**src/rtl/rate_decoder_pkg.sv**
```systemverilog
// rate_decoder_pkg: shared rate table defaults, rate code width and FSM states.
// Also used by the rate counter so both ends agree on tick periods.
package rate_decoder_pkg;

    localparam int              RATE_W         = 2;
    localparam int              ERR_W          = 8;
    localparam int              NB_COUNTER_DEF = 32;
    localparam longint unsigned LIMIT_0_DEF    = 64'd8388608;
    localparam longint unsigned LIMIT_1_DEF    = 64'd16777216;
    localparam longint unsigned LIMIT_2_DEF    = 64'd33554432;
    localparam longint unsigned LIMIT_3_DEF    = 64'd67108864;
    localparam longint unsigned TOL_DEF        = 64'd2;

    typedef logic [RATE_W-1:0] rate_t;

    typedef enum logic [1:0] {
        IDLE      = 2'd0,
        MEASURE   = 2'd1,
        CANDIDATE = 2'd2,
        LOCKED    = 2'd3
    } state_t;

    // True when v lies within lim +/- tol, inclusive.
    function automatic logic in_win(
        input longint unsigned v,
        input longint unsigned lim,
        input longint unsigned tol
    );
        return (v + tol >= lim) && (v <= lim + tol);
    endfunction

endpackage

```
**src/rtl/rate_decoder_if.sv**
```systemverilog
// rate_decoder_if: tick input and decoded rate outputs of the rate decoder.
// RATE_DECODER_ERR_CNT_EN adds the o_err_count signal.
interface rate_decoder_if;
    import rate_decoder_pkg::*;

    logic  i_valid;
    rate_t o_rate;
    logic  o_locked;
    logic  o_update;

`ifdef RATE_DECODER_ERR_CNT_EN
    logic [ERR_W-1:0] o_err_count;

    modport master (
        output i_valid,
        input  o_rate, o_locked, o_update, o_err_count
    );
    modport slave (
        input  i_valid,
        output o_rate, o_locked, o_update, o_err_count
    );
`else
    modport master (
        output i_valid,
        input  o_rate, o_locked, o_update
    );
    modport slave (
        input  i_valid,
        output o_rate, o_locked, o_update
    );
`endif

endinterface

```
**src/rtl/rate_decoder_interval_meter.sv**
```systemverilog
// rate_decoder_interval_meter: rising-edge detector plus saturating interval
// counter; reports the cycle count between edges and a silence timeout.
module rate_decoder_interval_meter #(
    parameter int              NB_COUNTER = 32,
    parameter longint unsigned TMO        = 64'd67108866
) (
    input  logic                  clock,
    input  logic                  i_reset,
    input  logic                  valid_i,
    output logic                  edge_o,
    output logic [NB_COUNTER-1:0] interval_o,
    output logic                  timeout_o
);

    localparam logic [NB_COUNTER-1:0] ONE = {{(NB_COUNTER-1){1'b0}}, 1'b1};

    logic                  valid_q;
    logic [NB_COUNTER-1:0] cnt_q;
    logic [NB_COUNTER-1:0] cnt_d;

    assign edge_o     = valid_i & ~valid_q;
    assign interval_o = cnt_q;
    assign timeout_o  = ~edge_o & (64'(cnt_q) > TMO);

    // Restart at 1 on an edge so an edge L cycles later samples L.
    always_comb begin
        cnt_d = cnt_q;
        if (edge_o)
            cnt_d = ONE;
        else if (cnt_q != '1)
            cnt_d = cnt_q + ONE;
    end

    // Edge-detect history and interval counter.
    always_ff @(posedge clock) begin
        if (i_reset) begin
            valid_q <= 1'b0;
            cnt_q   <= '0;
        end else begin
            valid_q <= valid_i;
            cnt_q   <= cnt_d;
        end
    end

endmodule

```
**src/rtl/rate_decoder.sv**
```systemverilog
// rate_decoder: matches tick intervals against the rate table and locks once
// two consecutive intervals agree. Option: RATE_DECODER_ERR_CNT_EN.
module rate_decoder
    import rate_decoder_pkg::*;
#(
    parameter int              NB_COUNTER = NB_COUNTER_DEF,
    parameter longint unsigned LIMIT_0    = LIMIT_0_DEF,
    parameter longint unsigned LIMIT_1    = LIMIT_1_DEF,
    parameter longint unsigned LIMIT_2    = LIMIT_2_DEF,
    parameter longint unsigned LIMIT_3    = LIMIT_3_DEF,
    parameter longint unsigned TOL        = TOL_DEF
) (
    input logic           clock,
    input logic           i_reset,
    rate_decoder_if.slave rd
);

    logic                  edge_w;
    logic                  timeout_w;
    logic [NB_COUNTER-1:0] interval_w;

    rate_decoder_interval_meter #(
        .NB_COUNTER (NB_COUNTER),
        .TMO        (LIMIT_3 + TOL)
    ) u_meter (
        .clock      (clock),
        .i_reset    (i_reset),
        .valid_i    (rd.i_valid),
        .edge_o     (edge_w),
        .interval_o (interval_w),
        .timeout_o  (timeout_w)
    );

    logic            hit;
    rate_t           code;
    longint unsigned ival;

    // Windows are disjoint, so at most one code can match.
    always_comb begin
        ival = 64'(interval_w);
        hit  = 1'b1;
        code = '0;
        unique case (1'b1)
            in_win(ival, LIMIT_0, TOL): code = 2'd0;
            in_win(ival, LIMIT_1, TOL): code = 2'd1;
            in_win(ival, LIMIT_2, TOL): code = 2'd2;
            in_win(ival, LIMIT_3, TOL): code = 2'd3;
            default:                    hit  = 1'b0;
        endcase
    end

    state_t state_q, state_d;
    rate_t  cand_q, cand_d;
    rate_t  rate_q, rate_d;
    logic   locked_q, locked_d;
    logic   update_q, update_d;

    // Next state; an edge always wins over a simultaneous timeout.
    always_comb begin
        state_d  = state_q;
        cand_d   = cand_q;
        rate_d   = rate_q;
        locked_d = locked_q;
        update_d = 1'b0;
        if (edge_w) begin
            unique case (state_q)
                IDLE: state_d = MEASURE;
                MEASURE: begin
                    if (hit) begin
                        cand_d  = code;
                        state_d = CANDIDATE;
                    end
                end
                CANDIDATE: begin
                    if (!hit) begin
                        state_d = MEASURE;
                    end else if (code == cand_q) begin
                        state_d  = LOCKED;
                        rate_d   = code;
                        locked_d = 1'b1;
                        update_d = 1'b1;
                    end else begin
                        cand_d = code;
                    end
                end
                LOCKED: begin
                    if (!hit) begin
                        state_d  = MEASURE;
                        locked_d = 1'b0;
                    end else if (code != rate_q) begin
                        cand_d   = code;
                        state_d  = CANDIDATE;
                        locked_d = 1'b0;
                    end
                end
                default: state_d = IDLE;
            endcase
        end else if (timeout_w) begin
            state_d  = IDLE;
            locked_d = 1'b0;
        end
    end

    // State and registered outputs.
    always_ff @(posedge clock) begin
        if (i_reset) begin
            state_q  <= IDLE;
            cand_q   <= '0;
            rate_q   <= '0;
            locked_q <= 1'b0;
            update_q <= 1'b0;
        end else begin
            state_q  <= state_d;
            cand_q   <= cand_d;
            rate_q   <= rate_d;
            locked_q <= locked_d;
            update_q <= update_d;
        end
    end

    assign rd.o_rate   = rate_q;
    assign rd.o_locked = locked_q;
    assign rd.o_update = update_q;

`ifdef RATE_DECODER_ERR_CNT_EN
    logic [ERR_W-1:0] err_q;
    logic [ERR_W-1:0] err_d;
    logic             err_hit;

    assign err_hit = (state_q == LOCKED) && (edge_w ? !hit : timeout_w);
    assign err_d   = (err_hit && err_q != '1) ? err_q + ERR_W'(1) : err_q;

    // Count locks lost to bad intervals or silence; cleared only by reset.
    always_ff @(posedge clock) begin
        if (i_reset)
            err_q <= '0;
        else
            err_q <= err_d;
    end

    assign rd.o_err_count = err_q;
`endif

endmodule
```
**src/flat_wrapper.sv**
```systemverilog
// flat-port wrapper written by rule: the top's interface ports become plain ports
module rate_decoder_flat import rate_decoder_pkg::*;
#(
    parameter int              NB_COUNTER = NB_COUNTER_DEF,
    parameter longint unsigned LIMIT_0    = LIMIT_0_DEF,
    parameter longint unsigned LIMIT_1    = LIMIT_1_DEF,
    parameter longint unsigned LIMIT_2    = LIMIT_2_DEF,
    parameter longint unsigned LIMIT_3    = LIMIT_3_DEF,
    parameter longint unsigned TOL        = TOL_DEF
)
  (clock, i_reset, rd_i_valid, rd_o_rate, rd_o_locked, rd_o_update);
  rate_decoder_if rd_i ();
  input logic clock;
  input logic i_reset;
  input wire logic [$bits(rd_i.i_valid)-1:0] rd_i_valid;
  output wire logic [$bits(rd_i.o_rate)-1:0] rd_o_rate;
  output wire logic [$bits(rd_i.o_locked)-1:0] rd_o_locked;
  output wire logic [$bits(rd_i.o_update)-1:0] rd_o_update;
  assign rd_i.i_valid = rd_i_valid;
  assign rd_o_rate = rd_i.o_rate;
  assign rd_o_locked = rd_i.o_locked;
  assign rd_o_update = rd_i.o_update;
  rate_decoder #(.NB_COUNTER(NB_COUNTER), .LIMIT_0(LIMIT_0), .LIMIT_1(LIMIT_1), .LIMIT_2(LIMIT_2), .LIMIT_3(LIMIT_3), .TOL(TOL)) u_core (.clock(clock), .i_reset(i_reset), .rd(rd_i));
endmodule
```
**config.mk**
```make
export PLATFORM = ihp-sg13g2
export DESIGN_NAME = rate_decoder_flat
export DESIGN_NICKNAME = d
export VERILOG_FILES = /design/src/rtl/rate_decoder_pkg.sv /design/src/rtl/rate_decoder_if.sv /design/src/rtl/rate_decoder_interval_meter.sv /design/src/rtl/rate_decoder.sv /design/src/flat_wrapper.sv
export SDC_FILE = /design/constraint.sdc
export NUM_CORES = 1
export LEC_CHECK = 0
export BUFFER_PORTS_ARGS = -buffer_cell sg13g2_buf_2
export CELL_PAD_IN_SITES_DETAIL_PLACEMENT = 1
export CELL_PAD_IN_SITES_GLOBAL_PLACEMENT = 2
export CORE_MARGIN = 25
export CORE_UTILIZATION = 38
export CTS_BUF_LIST = sg13g2_buf_2 sg13g2_buf_4 sg13g2_buf_8
export CTS_CLUSTER_SIZE = 5
export DETAILED_ROUTE_END_ITERATION = 10
export GPL_ROUTABILITY_DRIVEN = 0
export PLACE_DENSITY = 0.85
export SKIP_LAST_GASP = 1
export SYNTH_ARGS = -nofsm -noshare
export SYNTH_HDL_FRONTEND = slang
export SYNTH_SLANG_ARGS = --single-unit
```
**constraint.sdc**
```tcl
create_clock -name clock -period 2 [get_ports clock]
set_clock_uncertainty 0.1 [all_clocks]
set_input_delay 0.1 -clock clock [delete_from_list [all_inputs] [get_ports clock]]
set_output_delay 0.1 -clock clock [all_outputs]
set_load 0.005 [all_outputs]
```
======== After elaboration in Yosys (flattened, before gate mapping) ========
Cells that the tools add are included.
storage, ports and cells
  register bits ........................... 41
  output and inout port bits .............. 4
  word-level logic and storage cells ...... 83
cells by class
  add/sub/neg operators ................... 2
  magnitude comparators ................... 9
  equal/unequal tests ..................... 17
  muxes and demuxes ....................... 26
  bitwise gates (word level) .............. 6
  reductions and logical operators ........ 15
operators with widths
  cell                   number
  $ge 64x24->1 const B   1
  $ge 64x25->1 const B   1
  $ge 64x26->1 const B   1
  $ge 64x27->1 const B   1
  $add 32x2->33 const B  1
  $add 32x1->32 const B  1
  $gt 32x27->1 const B   1
  $le 32x24->1 const B   1
  $le 32x25->1 const B   1
  $le 32x26->1 const B   1
  $le 32x27->1 const B   1
  $ne 32x32->1 const B   1
  $mux 2                 12
  $pmux 2 s3             2
  $mux 1                 10
  $ne 3x2->1 const B     3
  $ne 2x1->1 const B     4
  $ne 4x4->1 const B     2
  $pmux 2 s4             1
  $reduce_and 4->1       2
  $reduce_or 4->1        2
  $reduce_and 7->1       1
  $reduce_and 5->1       1
  $eq 2x2->1 const B     2
  13 further kinds       21

======== Depth between registers and ports, before layout ========
Gate-level depths: netlist (run 1).
  depth in word-level cells ............... 9
  depth in mapped cells ................... 11
  mapped depth without buffers ............ 9

======== Cells and area by module ========
Synthesis (run 1) repeated with hierarchy kept, for this count alone.
unflattened totals
  cell total of the unflattened synthesis .. 329
  area total of the unflattened synthesis .. 4853.5 um^2
modules (own cells, without submodules)
  module                       times used  cells an instance  area an instance (um^2)
  rate_decoder_interval_meter  1           210                3373.0
  rate_decoder                 1           119                1480.5

======== Worst setup path after synthesis (run 1) ========
Ideal clock, no wire load.
  kind .................................... register to register
  from .................................... register u_core.u_meter.cnt_q[17] (netlist: u_core.u_meter.interval_o[17])
  to ...................................... register u_core.cand_q[0]
  arrival time ............................ 1.869 ns
  data required time ...................... 1.778 ns
  path slack .............................. -0.091 ns
  cell stages (with the launch flop) ...... 11
  cells stage by stage .................... dfrbpq_1 > and4_1 > buf_1 > and3_1 > nand4_1 > a221oi_1 > o21ai_1 > xor2_1 > o21ai_1 > a221oi_1 > mux2_1
on the way
  cells in the longest elaborated chain, start to end .. 7
ends and longest elaborated chain
  what                                                                    line                               source
  start: declaration                                                      rate_decoder_interval_meter.sv:18  logic [NB_COUNTER-1:0] cnt_q;
  start signal: assignment                                                rate_decoder_interval_meter.sv:41  cnt_q <= cnt_d;
  $add 32x2->33                                                           rate_decoder_pkg.sv:29             return (v + tol >= lim) && (v <= lim + tol);
  $ge 64x27->1 (tied with other cells)                                    rate_decoder_pkg.sv:29
  $logic_and 1x1->1                                                       rate_decoder_pkg.sv:29
  $pmux 2 s3 / $reduce_or 4->1 (equally long branches)                    --
  $ne 2x2->1 (tied with other cells)                                      rate_decoder.sv:90                 end else if (code != rate_q) begin
  $ne 2x1->1 (no source line) (tied with other cells)                     --
  $reduce_and 7->1 (no source line) / $pmux 2 s3 (equally long branches)  --
  end signal: assignment                                                  rate_decoder.sv:114                cand_q <= cand_d;
  end: declaration                                                        rate_decoder.sv:53                 rate_t cand_q, cand_d;
Parallel ways exist; a longest one is shown, timed or not. The select of a mux whose other input is x is not followed.
A chain may end at the register's enable or synchronous reset.

======== Worst setup path in the final report (run 1) ========
  from .................................... register u_core.u_meter.cnt_q[11] (netlist: u_core.u_meter.interval_o[11])
  to ...................................... register u_core.cand_q[1]
Same word-level chain as after synthesis.

==> results of run 1 <==
[through the flow]
step	setup TNS (ps)	total power [W]	instances
floorplan	-21.8	0.00116	319
global placement	-170	0.00118	383
detailed placement	-990	0.00118	383
CTS	-259	0.00157	422
global route	-1940	0.00161	430
finish	-578	0.00156	430
[per-layer routing]
metal / up-vias / part of all wire [%] / global-route usage (%) / wire, um
Metal1: 1257 / - / - / -
Metal2: 1030 / 56 / 14.2 / 5170
Metal3: 46 / 41 / 8.18 / 3800
Metal4: 0 / 2.7 / 0.168 / 247
Metal5: - / 0 / 0 / 0
[final cells by class]
type                            instances  area, um2
Tie cell                               41        298
Clock buffer                            9        131
Multi-Input combinational cell        212       2260
Clock inverter                          7       38.1
Inverter                               17       92.5
Fill cell                             800       5220
Sequential cell                        41       2030
Timing Repair Buffer                  103        807
[report_power, final]
group | switching, W | internal, W
Sequential | 0.00000351 | 0.00111
Combinational | 0.0000379 | 0.0000177
Clock | 0.000208 | 0.000176
Total | 0.000250 | 0.00131
[cell usage after synthesis (all sizes together) (4+ instances only)]
| cell | number |
|---|---|
| nand2 | 19 |
| nand4 | 8 |
| dfrbpq | 41 |
| a221oi | 6 |
| nor2 | 39 |
| xnor2 | 14 |
| nand3 | 18 |
| and4 | 6 |
| nor4 | 10 |
| and3 | 4 |
| nor3 | 18 |
| inv | 17 |
| and2 | 5 |
| o21ai | 15 |
| a21oi | 8 |
| xor2 | 15 |
| buf | 8 |
| nor2b | 11 |
[worst paths after layout]
path                            startpoint                             to  slack (ps)  cells after the start
max          u_core.u_meter.interval_o[11]               u_core.cand_q[1]        -110                     13
min          u_core.u_meter.interval_o[31]  u_core.u_meter.interval_o[31]         230                      2
max reg2reg  u_core.u_meter.interval_o[11]               u_core.cand_q[1]        -110                     13
min reg2reg  u_core.u_meter.interval_o[31]  u_core.u_meter.interval_o[31]         230                      2
[cells by family (layout without fill, tap and decap cells)]
kind of cell / count (synthesis) / count (layout) / synth area share [%]
buffers and inverters: 25 / 136 / 3.66
XOR/XNOR: 29 / 29 / 9.66
other: 1 / 41 / 0.167
AND/OR/NAND/NOR: 147 / 147 / 31.3
flip-flops: 41 / 41 / 46.1
AO/OA/AOI/OAI: 33 / 33 / 7.91
multiplexers: 3 / 3 / 1.25
[state kept, by name (all words and copies together), names as in the netlist]
signal                     flops
u_core.u_meter.interval_o     32
u_core.cand_q                  2
u_core.rd.o_rate               2
u_core.state_q                 2
u_core.rd.o_locked             1
u_core.rd.o_update             1
u_core.u_meter.valid_q         1
[worst max-delay path, cell delays in order, from the launching register on]
cell	delay, ps
dfrbpq_2	190
buf_1	80
nor4_2	170
nand4_1	140
buf_2	120
buf_2	100
o21ai_1	160
a22oi_1	120
o21ai_1	110
xor2_1	190
o21ai_1	100
a221oi_1	140
buf_2	120
mux2_1	150
[timing repair]
| item | CTS | global route |
|---|---|---|
| setup buffers | 20 | 9 |
| hold endpoints to repair | 2 | 0 |
| endpoints found under the setup margin | 8 | 16 |
| hold buffers | 3 | 0 |
| pin swaps | 13 | 18 |
| resized for setup | 11 | 8 |
==> results.cfg, run 1 <==
[routing]
via_per_inst = 5.43
vias = 2333
first_iter_violations = 99
drc = 0
dr.pass1.iters = 4
wl_um = 9220
wl_per_cell_um = 21.4
ant_nets = 0

[worst_setup_path]
path_class = register to register
crit_path_start_kind = register
arrival_ps = 2140
required_ps = 2030
critPathMaxFanout = 4
end_kind = register

[floorplan]
rows = 27
start_util_pct = 40.1
core_area_mm2 = 0.0109
taps = 0
die_y_um = 157
fp.dieW_um = 157
die_area_mm2 = 0.0247
pin_count = 7

[layout]
n_antenna_cell = 0
fin_area_mm2 = 0.00566
layout-drive-gt1-share_pct = 12.1
synthToLayoutAreaGrowth_pct = 29.8
finalCoreUtilization_pct = 52.0
nets = 428
final_common_cell = buf_1
mostFrequentLayoutCells = 82 x buf_1, 41 x tiehi, 39 x nor2_1, 30 x dfrbpq_1, 24 x inv_1

[grt]
grt_pass1_wl_um = 15300
antenna_found_initial = 0
grt_pass1_vias = 2542
grt_max_degree = 9
grt_overflow_total = 0
grt_usage_pct = 5.46

[cts]
clkTransAtPathRegs_ps = 50
clk_path_buf_depth = 2
h-tree-depth = 3
clk_latency_ps = 240
numCtsBuffers = 9
cts_tree = built
cts_sinks = 41
cts_root_buf = buf_4

[power_and_ir_drop]
leakage_nw = 299
ir_worst_vdd_uv = 3290
powerDensity_mw_per_mm2 = 275

[timing]
fin_crit_ps = 2110
rsz0062_at_grt = yes
setup_viol = 7
setup_ws_ps = -115
hold_violations = 0
max-slew-margin-rel_pct = 90.8
timing.final.crit_share_pct = 106
fmax_ghz = 0.473
drv_slew = 0
tightest_slew_ps = 231
whs_ps = 227
drv_fanout = 0

[yosys]
postSynthAreaPerCell_um2 = 15.6
yosys_warnings = 1
synth.area.top_cells = dfrbpq_1 46%, nor2_1 6.5%, xor2_1 5.0%, xnor2_1 4.7%, nand3_1 3.7%
ys_ff_latch = 41
synth_top_area_share_pct = 46.1
yosysTopAreaCell = dfrbpq_1
synthFlopType = dfrbpq_1
syn_inst = 279
yosysUniqueCellTypes = 32
synth_area_mm2 = 0.00436
seq_area_frac_synth_pct = 46.1

[run_status]
violations = negative setup slack
run_status = finished with violations

[hold_path]
hold_path.class = register to register

[placed_design]
dp_slack_ps = -181
hpwl_um = 6740
placedInstanceArea_mm2 = 0.00514
port_buffers = 6

[run]
max-cap-violations = 0
(Power assumes the default switching activity.)
==> run 2, diff against run 1 <==
--- a/config.mk
+++ b/config.mk
@@ -14,6 +14,7 @@
 export CTS_CLUSTER_SIZE = 5
 export DETAILED_ROUTE_END_ITERATION = 10
 export GPL_ROUTABILITY_DRIVEN = 0
+export MAX_ROUTING_LAYER = Metal4
 export PLACE_DENSITY = 0.85
 export SKIP_LAST_GASP = 1
 export SYNTH_ARGS = -nofsm -noshare
==> run 2 against run 1 <==
- the run still ends with negative setup slack unresolved
- clock-buffer cell count is the same
- global-route usage grew 2.1 points
- worst setup slack lost 15 ps
- via count grew 0.17%
- sequential cell count is the same
- sequential share of layout area is essentially flat
- critical endpoint is now u_core.cand_q[0]
==> results.cfg, run 2 (synthesized netlist as in run 1, its figures left out) <==
[run_status]
run_status = finished with violations
violations = negative setup slack

[timing]
setup_ws_ps = -129
max-slew-margin-rel_pct = 90.0
fmax_ghz = 0.470
drv_fanout = 0
drv_slew = 0
whs_ps = 226
hold_violations = 0
timing.final.crit_share_pct = 106
fin_crit_ps = 2130
rsz0062_at_grt = yes
setup_viol = 7
tightest_slew_ps = 252

[layout]
largest_reg_flops = 32
final_common_cell = buf_1
n_antenna_cell = 0
nets = 428
mostFrequentLayoutCells = 82 x buf_1, 41 x tiehi, 38 x nor2_1, 30 x dfrbpq_1, 24 x inv_1
layout-drive-gt1-share_pct = 12.3
synthToLayoutAreaGrowth_pct = 29.9

[cts]
clkTransAtPathRegs_ps = 50
clk_latency_ps = 240
clk_path_buf_depth = 2
h-tree-depth = 3
cts_tree = built
numCtsBuffers = 9
cts_root_buf = buf_4
cts_sinks = 41

[floorplan]
fp.dieW_um = 157
start_util_pct = 40.1
die_area_mm2 = 0.0247
pin_count = 7
rows = 27
taps = 0
core_area_mm2 = 0.0109
die_y_um = 157

[power_and_ir_drop]
p_sw_w = 0.000250
leakage_nw = 299
p_clk_share_pct = 24.7
p_seq_share_pct = 71.7
switching_share_pct = 16.0
pwr-share-comb_pct = 3.6
p_int_w = 0.00131
power.total_w = 0.00156
powerDensity_mw_per_mm2 = 275
ir_worst_vdd_uv = 3290

[grt]
grt_pass1_wl_um = 15300
antenna_found_initial = 0
grt_overflow_total = 0
grt_usage_pct = 7.57
grt_max_degree = 9
grt_pass1_vias = 2562

[worst_setup_path]
critPathMaxFanout = 3
end_kind = register
path_class = register to register
crit_path_start_kind = register
worst-r2r-setup-slack_ps = -130
required_ps = 2030
arrival_ps = 2160

[placed_design]
port_buffers = 6
hpwl_um = 6740

[routing]
ant_nets = 0
wl_um = 9210
first_iter_violations = 117
via_per_inst = 5.43
drc = 0
vias = 2337
wl_per_cell_um = 21.4
dr.pass1.iters = 4

[run]
max-cap-violations = 0

[hold_path]
hold_path.class = register to register
-- run 2: cell types whose count changed in the layout (fill, tap and decap cells not counted) --
cell,before,now
nor2_1,39,38
nor2_2,0,1
-- run 2: final cells by class --
type                            instances  area (um2)
Timing Repair Buffer                  103         807
Inverter                               17        92.5
Clock inverter                          7        38.1
Sequential cell                        41        2030
Multi-Input combinational cell        212        2260
Clock buffer                            9         131
Fill cell                             799        5220
Tie cell                               41         298
-- run 2: through the flow --
| stage | setup slack (ps) | area [um2] | util, % | setup TNS (ps) | instances |
|---|---|---|---|---|---|
| 2_1_floorplan | -11.0 | 4690 | - | -21.8 | 319 |
| 3_3_place_gp | -53.0 | 5140 | 47.2 | -170 | 383 |
| 3_5_place_dp | -181 | 5140 | 47.2 | -990 | 383 |
| 4_1_cts | -63.7 | 5580 | 51.3 | -259 | 422 |
| 5_1_grt | -298 | 5660 | 52.0 | -2020 | 430 |
| 6_report | -129 | 5660 | 52.0 | -709 | 430 |
-- run 2: layer usage --
| layer | up-vias | wire length (um) | track usage, % |
|---|---|---|---|
| Metal4 | 0 | 214 | 0.168 |
| Metal3 | 39 | 3820 | 8.28 |
| Metal1 | 1258 | - | - |
| Metal5 | - | 0 | - |
| Metal2 | 1040 | 5170 | 14.1 |
-- run 2: path summary, 6_finish.rpt --
| path | start | end | depth (start not counted) |
|---|---|---|---|
| worst max register to register | u_core.u_meter.interval_o[9] | u_core.cand_q[0] | 13 |
| worst min register to register | u_core.u_meter.interval_o[30] | u_core.u_meter.interval_o[30] | 2 |
| worst min-delay path | u_core.u_meter.interval_o[30] | u_core.u_meter.interval_o[30] | 2 |
| worst max-delay path | u_core.u_meter.interval_o[9] | u_core.cand_q[0] | 13 |
-- run 2: power by group through the flow --
stage               registers [W]  clock network, W  logic (W)
finish                    0.00112          0.000384  0.0000557
global route              0.00112          0.000436  0.0000634
CTS                       0.00112          0.000399  0.0000527
global placement          0.00113                 0  0.0000471
floorplan                 0.00113                 0  0.0000317
detailed placement        0.00113                 0  0.0000474
-- run 2: repair_timing --
action / CTS / global route
hold buffers: 3 / 0
resized for setup: 11 / 9
gates cloned: 0 / 0
endpoints found under the setup margin: 8 / 17
setup buffers: 20 / 9
pin swaps: 13 / 17
endpoints found under the hold margin: 2 / 0
-- run 2: critical path, cell delays in order (launching register included) --
cell and delay [ps]:
dfrbpq_2 200, nand4_1 180, nor4_2 220, buf_1 120
a21o_1 120, a221oi_1 90, buf_2 110, o21ai_1 150
buf_2 130, xnor2_1 120, nor2_2 50, a221oi_1 150
buf_2 120, mux2_1 150
==> run 3, diff against run 2 <==
--- a/config.mk
+++ b/config.mk
@@ -5,17 +5,18 @@
 export SDC_FILE = /design/constraint.sdc
 export NUM_CORES = 1
 export LEC_CHECK = 0
-export BUFFER_PORTS_ARGS = -buffer_cell sg13g2_buf_2
+export ABC_AREA = 1
+export BUFFER_PORTS_ARGS = -buffer_cell sg13g2_buf_4
 export CELL_PAD_IN_SITES_DETAIL_PLACEMENT = 1
 export CELL_PAD_IN_SITES_GLOBAL_PLACEMENT = 2
 export CORE_MARGIN = 25
-export CORE_UTILIZATION = 38
+export CORE_UTILIZATION = 36
 export CTS_BUF_LIST = sg13g2_buf_2 sg13g2_buf_4 sg13g2_buf_8
 export CTS_CLUSTER_SIZE = 5
 export DETAILED_ROUTE_END_ITERATION = 10
 export GPL_ROUTABILITY_DRIVEN = 0
 export MAX_ROUTING_LAYER = Metal4
-export PLACE_DENSITY = 0.85
+export PLACE_DENSITY = 0.86
 export SKIP_LAST_GASP = 1
 export SYNTH_ARGS = -nofsm -noshare
 export SYNTH_HDL_FRONTEND = slang
==> run 3 against run 2 <==
- critical path type unchanged
- critical endpoint is now u_core.rd.o_rate[0]
- global-route usage is 1.6 points higher
- worst setup slack worse by 99 ps
- non-clock buffer count is 81 higher
- the run still ends with negative setup slack unresolved
- clock-buffer cell count stayed put
==> results.cfg, run 3 <==
[layout]
multi_input_area_mm2 = 0.00296
n_antenna_cell = 0
largest_reg_flops = 32
layout-drive-gt1-share_pct = 21.1
nets = 644
final_common_cell = buf_1
synthToLayoutAreaGrowth_pct = 42.0
mostFrequentLayoutCells = 163 x buf_1, 56 x inv_1, 53 x nor2_1, 48 x nand2_1, 41 x tiehi
finalCoreUtilization_pct = 52.2
register_area_mm2 = 0.00203
fillers = 1116

[yosys]
ys_ff_latch = 41
synth_area_mm2 = 0.00511
seq_area_frac_synth_pct = 39.3
synth.area.top_cells = dfrbpq_1 39%, nor2_1 11%, nand2_1 9.4%, nand3_1 6.4%, nor3_1 6.4%
synth_comb_area_leader = simple AND/OR/NAND/NOR gates
yosys_warnings = 1
synth_top_area_share_pct = 39.3
syn_inst = 409
synthXorXnorAreaFrac_pct = 3.41
synth.top_cells.by_count = 74 x nor2_1, 66 x nand2_1, 54 x inv_1, 41 x dfrbpq_1
post-synth-top-count-cell = nor2_1
yosysUniqueCellTypes = 29
synth-simple-area-share_pct = 44.2
synthMuxAreaShare_pct = 0
postSynthAreaPerCell_um2 = 12.5
yosysTopAreaCell = dfrbpq_1
synth-compound-area-share_pct = 5.97
synthFlopType = dfrbpq_1

[grt]
grt_overflow_total = 0
grt_pass1_vias = 3620
grt_pass1_wl_um = 22100
antenna_found_initial = 0
grt_max_degree = 9
grt_usage_pct = 9.18

[routing]
via_per_inst = 5.22
wl_metal4_um = 394
wl_per_cell_um = 21.4
drt-metal2-wl_um = 7860
wl_um = 13800
drc = 0
dr.pass1.iters = 4
topRoutingLayerUsed = Metal4
wl_metal3_um = 5550
ant_nets = 0
first_iter_violations = 188
vias = 3370

[cts]
cts_tree = built
numCtsBuffers = 9
cts_sinks = 41
clkTransAtPathRegs_ps = 50
h-tree-depth = 3
clk_path_buf_depth = 2
clk_latency_ps = 230
cts_root_buf = buf_4

[floorplan]
die_y_um = 169
fp.dieW_um = 169
core_area_mm2 = 0.0139
start_util_pct = 36.8
die_area_mm2 = 0.0286
pin_count = 7
rows = 31
taps = 0

[timing]
whs_ps = 67.2
rsz0062_at_grt = yes
max-slew-margin-rel_pct = 89.4
setup_ws_ps = -229
timing.final.crit_share_pct = 111
fin_crit_ps = 2230
hold_violations = 0
tightest_slew_ps = 266
setup_viol = 8
fmax_ghz = 0.449
drv_slew = 0
drv_fanout = 0

[placed_design]
hpwl_um = 9880
port_buffers = 6

[worst_setup_path]
worst-r2r-setup-slack_ps = -230
required_ps = 2020
path_class = register to register
arrival_ps = 2250
critPathMaxFanout = 5
crit_path_start_kind = register
end_kind = register

[hold_path]
hold_path.class = input port to register

[run_status]
run_status = finished with violations
violations = negative setup slack

[run]
max-cap-violations = 0

[power_and_ir_drop]
ir_worst_vdd_uv = 3620
powerDensity_mw_per_mm2 = 238
leakage_nw = 363
-- run 3: power breakdown --
group / switching, W / internal [W] / total [W]
Sequential: 0.00000851 / 0.00112 / 0.00113
Combinational: 0.000115 / 0.0000797 / 0.000195
Clock: 0.000222 / 0.000176 / 0.000399
-- run 3: stage by stage --
stage | power (W) | TNS [ps] | std cells | worst slack (ps) | instance area, um2
2_1_floorplan | 0.00124 | 0 | 449 | 56.4 | 5400
4_1_cts | 0.00172 | -996 | 642 | -115 | 7050
5_1_grt | 0.00180 | -2880 | 646 | -377 | 7250
3_5_place_dp | 0.00130 | -2050 | 586 | -276 | 6440
6_report | 0.00173 | -1690 | 646 | -229 | 7250
3_3_place_gp | 0.00129 | -1190 | 585 | -176 | 6430
-- run 3: final timing paths --
check	startpoint	to	depth (start not counted)
worst max-delay path	u_core.u_meter.interval_o[7]	u_core.rd.o_rate[0]	20
worst min-delay path	i_reset	u_core.state_q[0]	4
worst min register to register	u_core.rd.o_locked	u_core.rd.o_locked	2
worst max register to register	u_core.u_meter.interval_o[7]	u_core.rd.o_rate[0]	20
-- run 3: worst max-delay path: stages, from the launching register on --
cell,delay (ps)
dfrbpq_2,200
nand2_2,70
nor2_2,80
buf_1,90
nand2_2,60
nor2_2,100
nand3_1,140
buf_1,100
xnor2_1,70
nand2_1,70
nor2_1,70
nand4_1,130
buf_4,120
nand2_2,50
nand3_1,110
nand2_1,60
nand3_1,80
buf_4,100
nand2b_2,140
o21ai_1,130
a21oi_1,50
-- run 3: cells by family (layout without fill, tap and decap cells) --
family,count (synthesis),after routing
AO/OA/AOI/OAI,31,31
XOR/XNOR,12,12
buffers and inverters,60,257
flip-flops,41,41
other,1,41
AND/OR/NAND/NOR,264,264
-- run 3: timing repair --
| item | 4_1_cts | 5_1_grt |
|---|---|---|
| endpoints found under the hold margin | 5 | 0 |
| setup buffers | 39 | 16 |
| setup endpoints to repair | 8 | 36 |
| hold buffers | 2 | 0 |
| pin swaps | 31 | 21 |
| resized for setup | 36 | 43 |
-- run 3: layout make-up --
type                            instances  share of cell area [%]
Sequential cell                        41                    28.1
Timing Repair Buffer                  184                    20.1
Inverter                               57                    4.53
Clock buffer                            9                    1.80
Clock inverter                          7                   0.526
Multi-Input combinational cell        307                    40.9
Tie cell                               41                    4.10
-- run 3: metal layers --
layer / track usage, % / vias up
Metal1: - / 1772
Metal2: 17.5 / 1531
Metal3: 9.68 / 67
Metal4: 0.220 / 0
Metal5: - / -
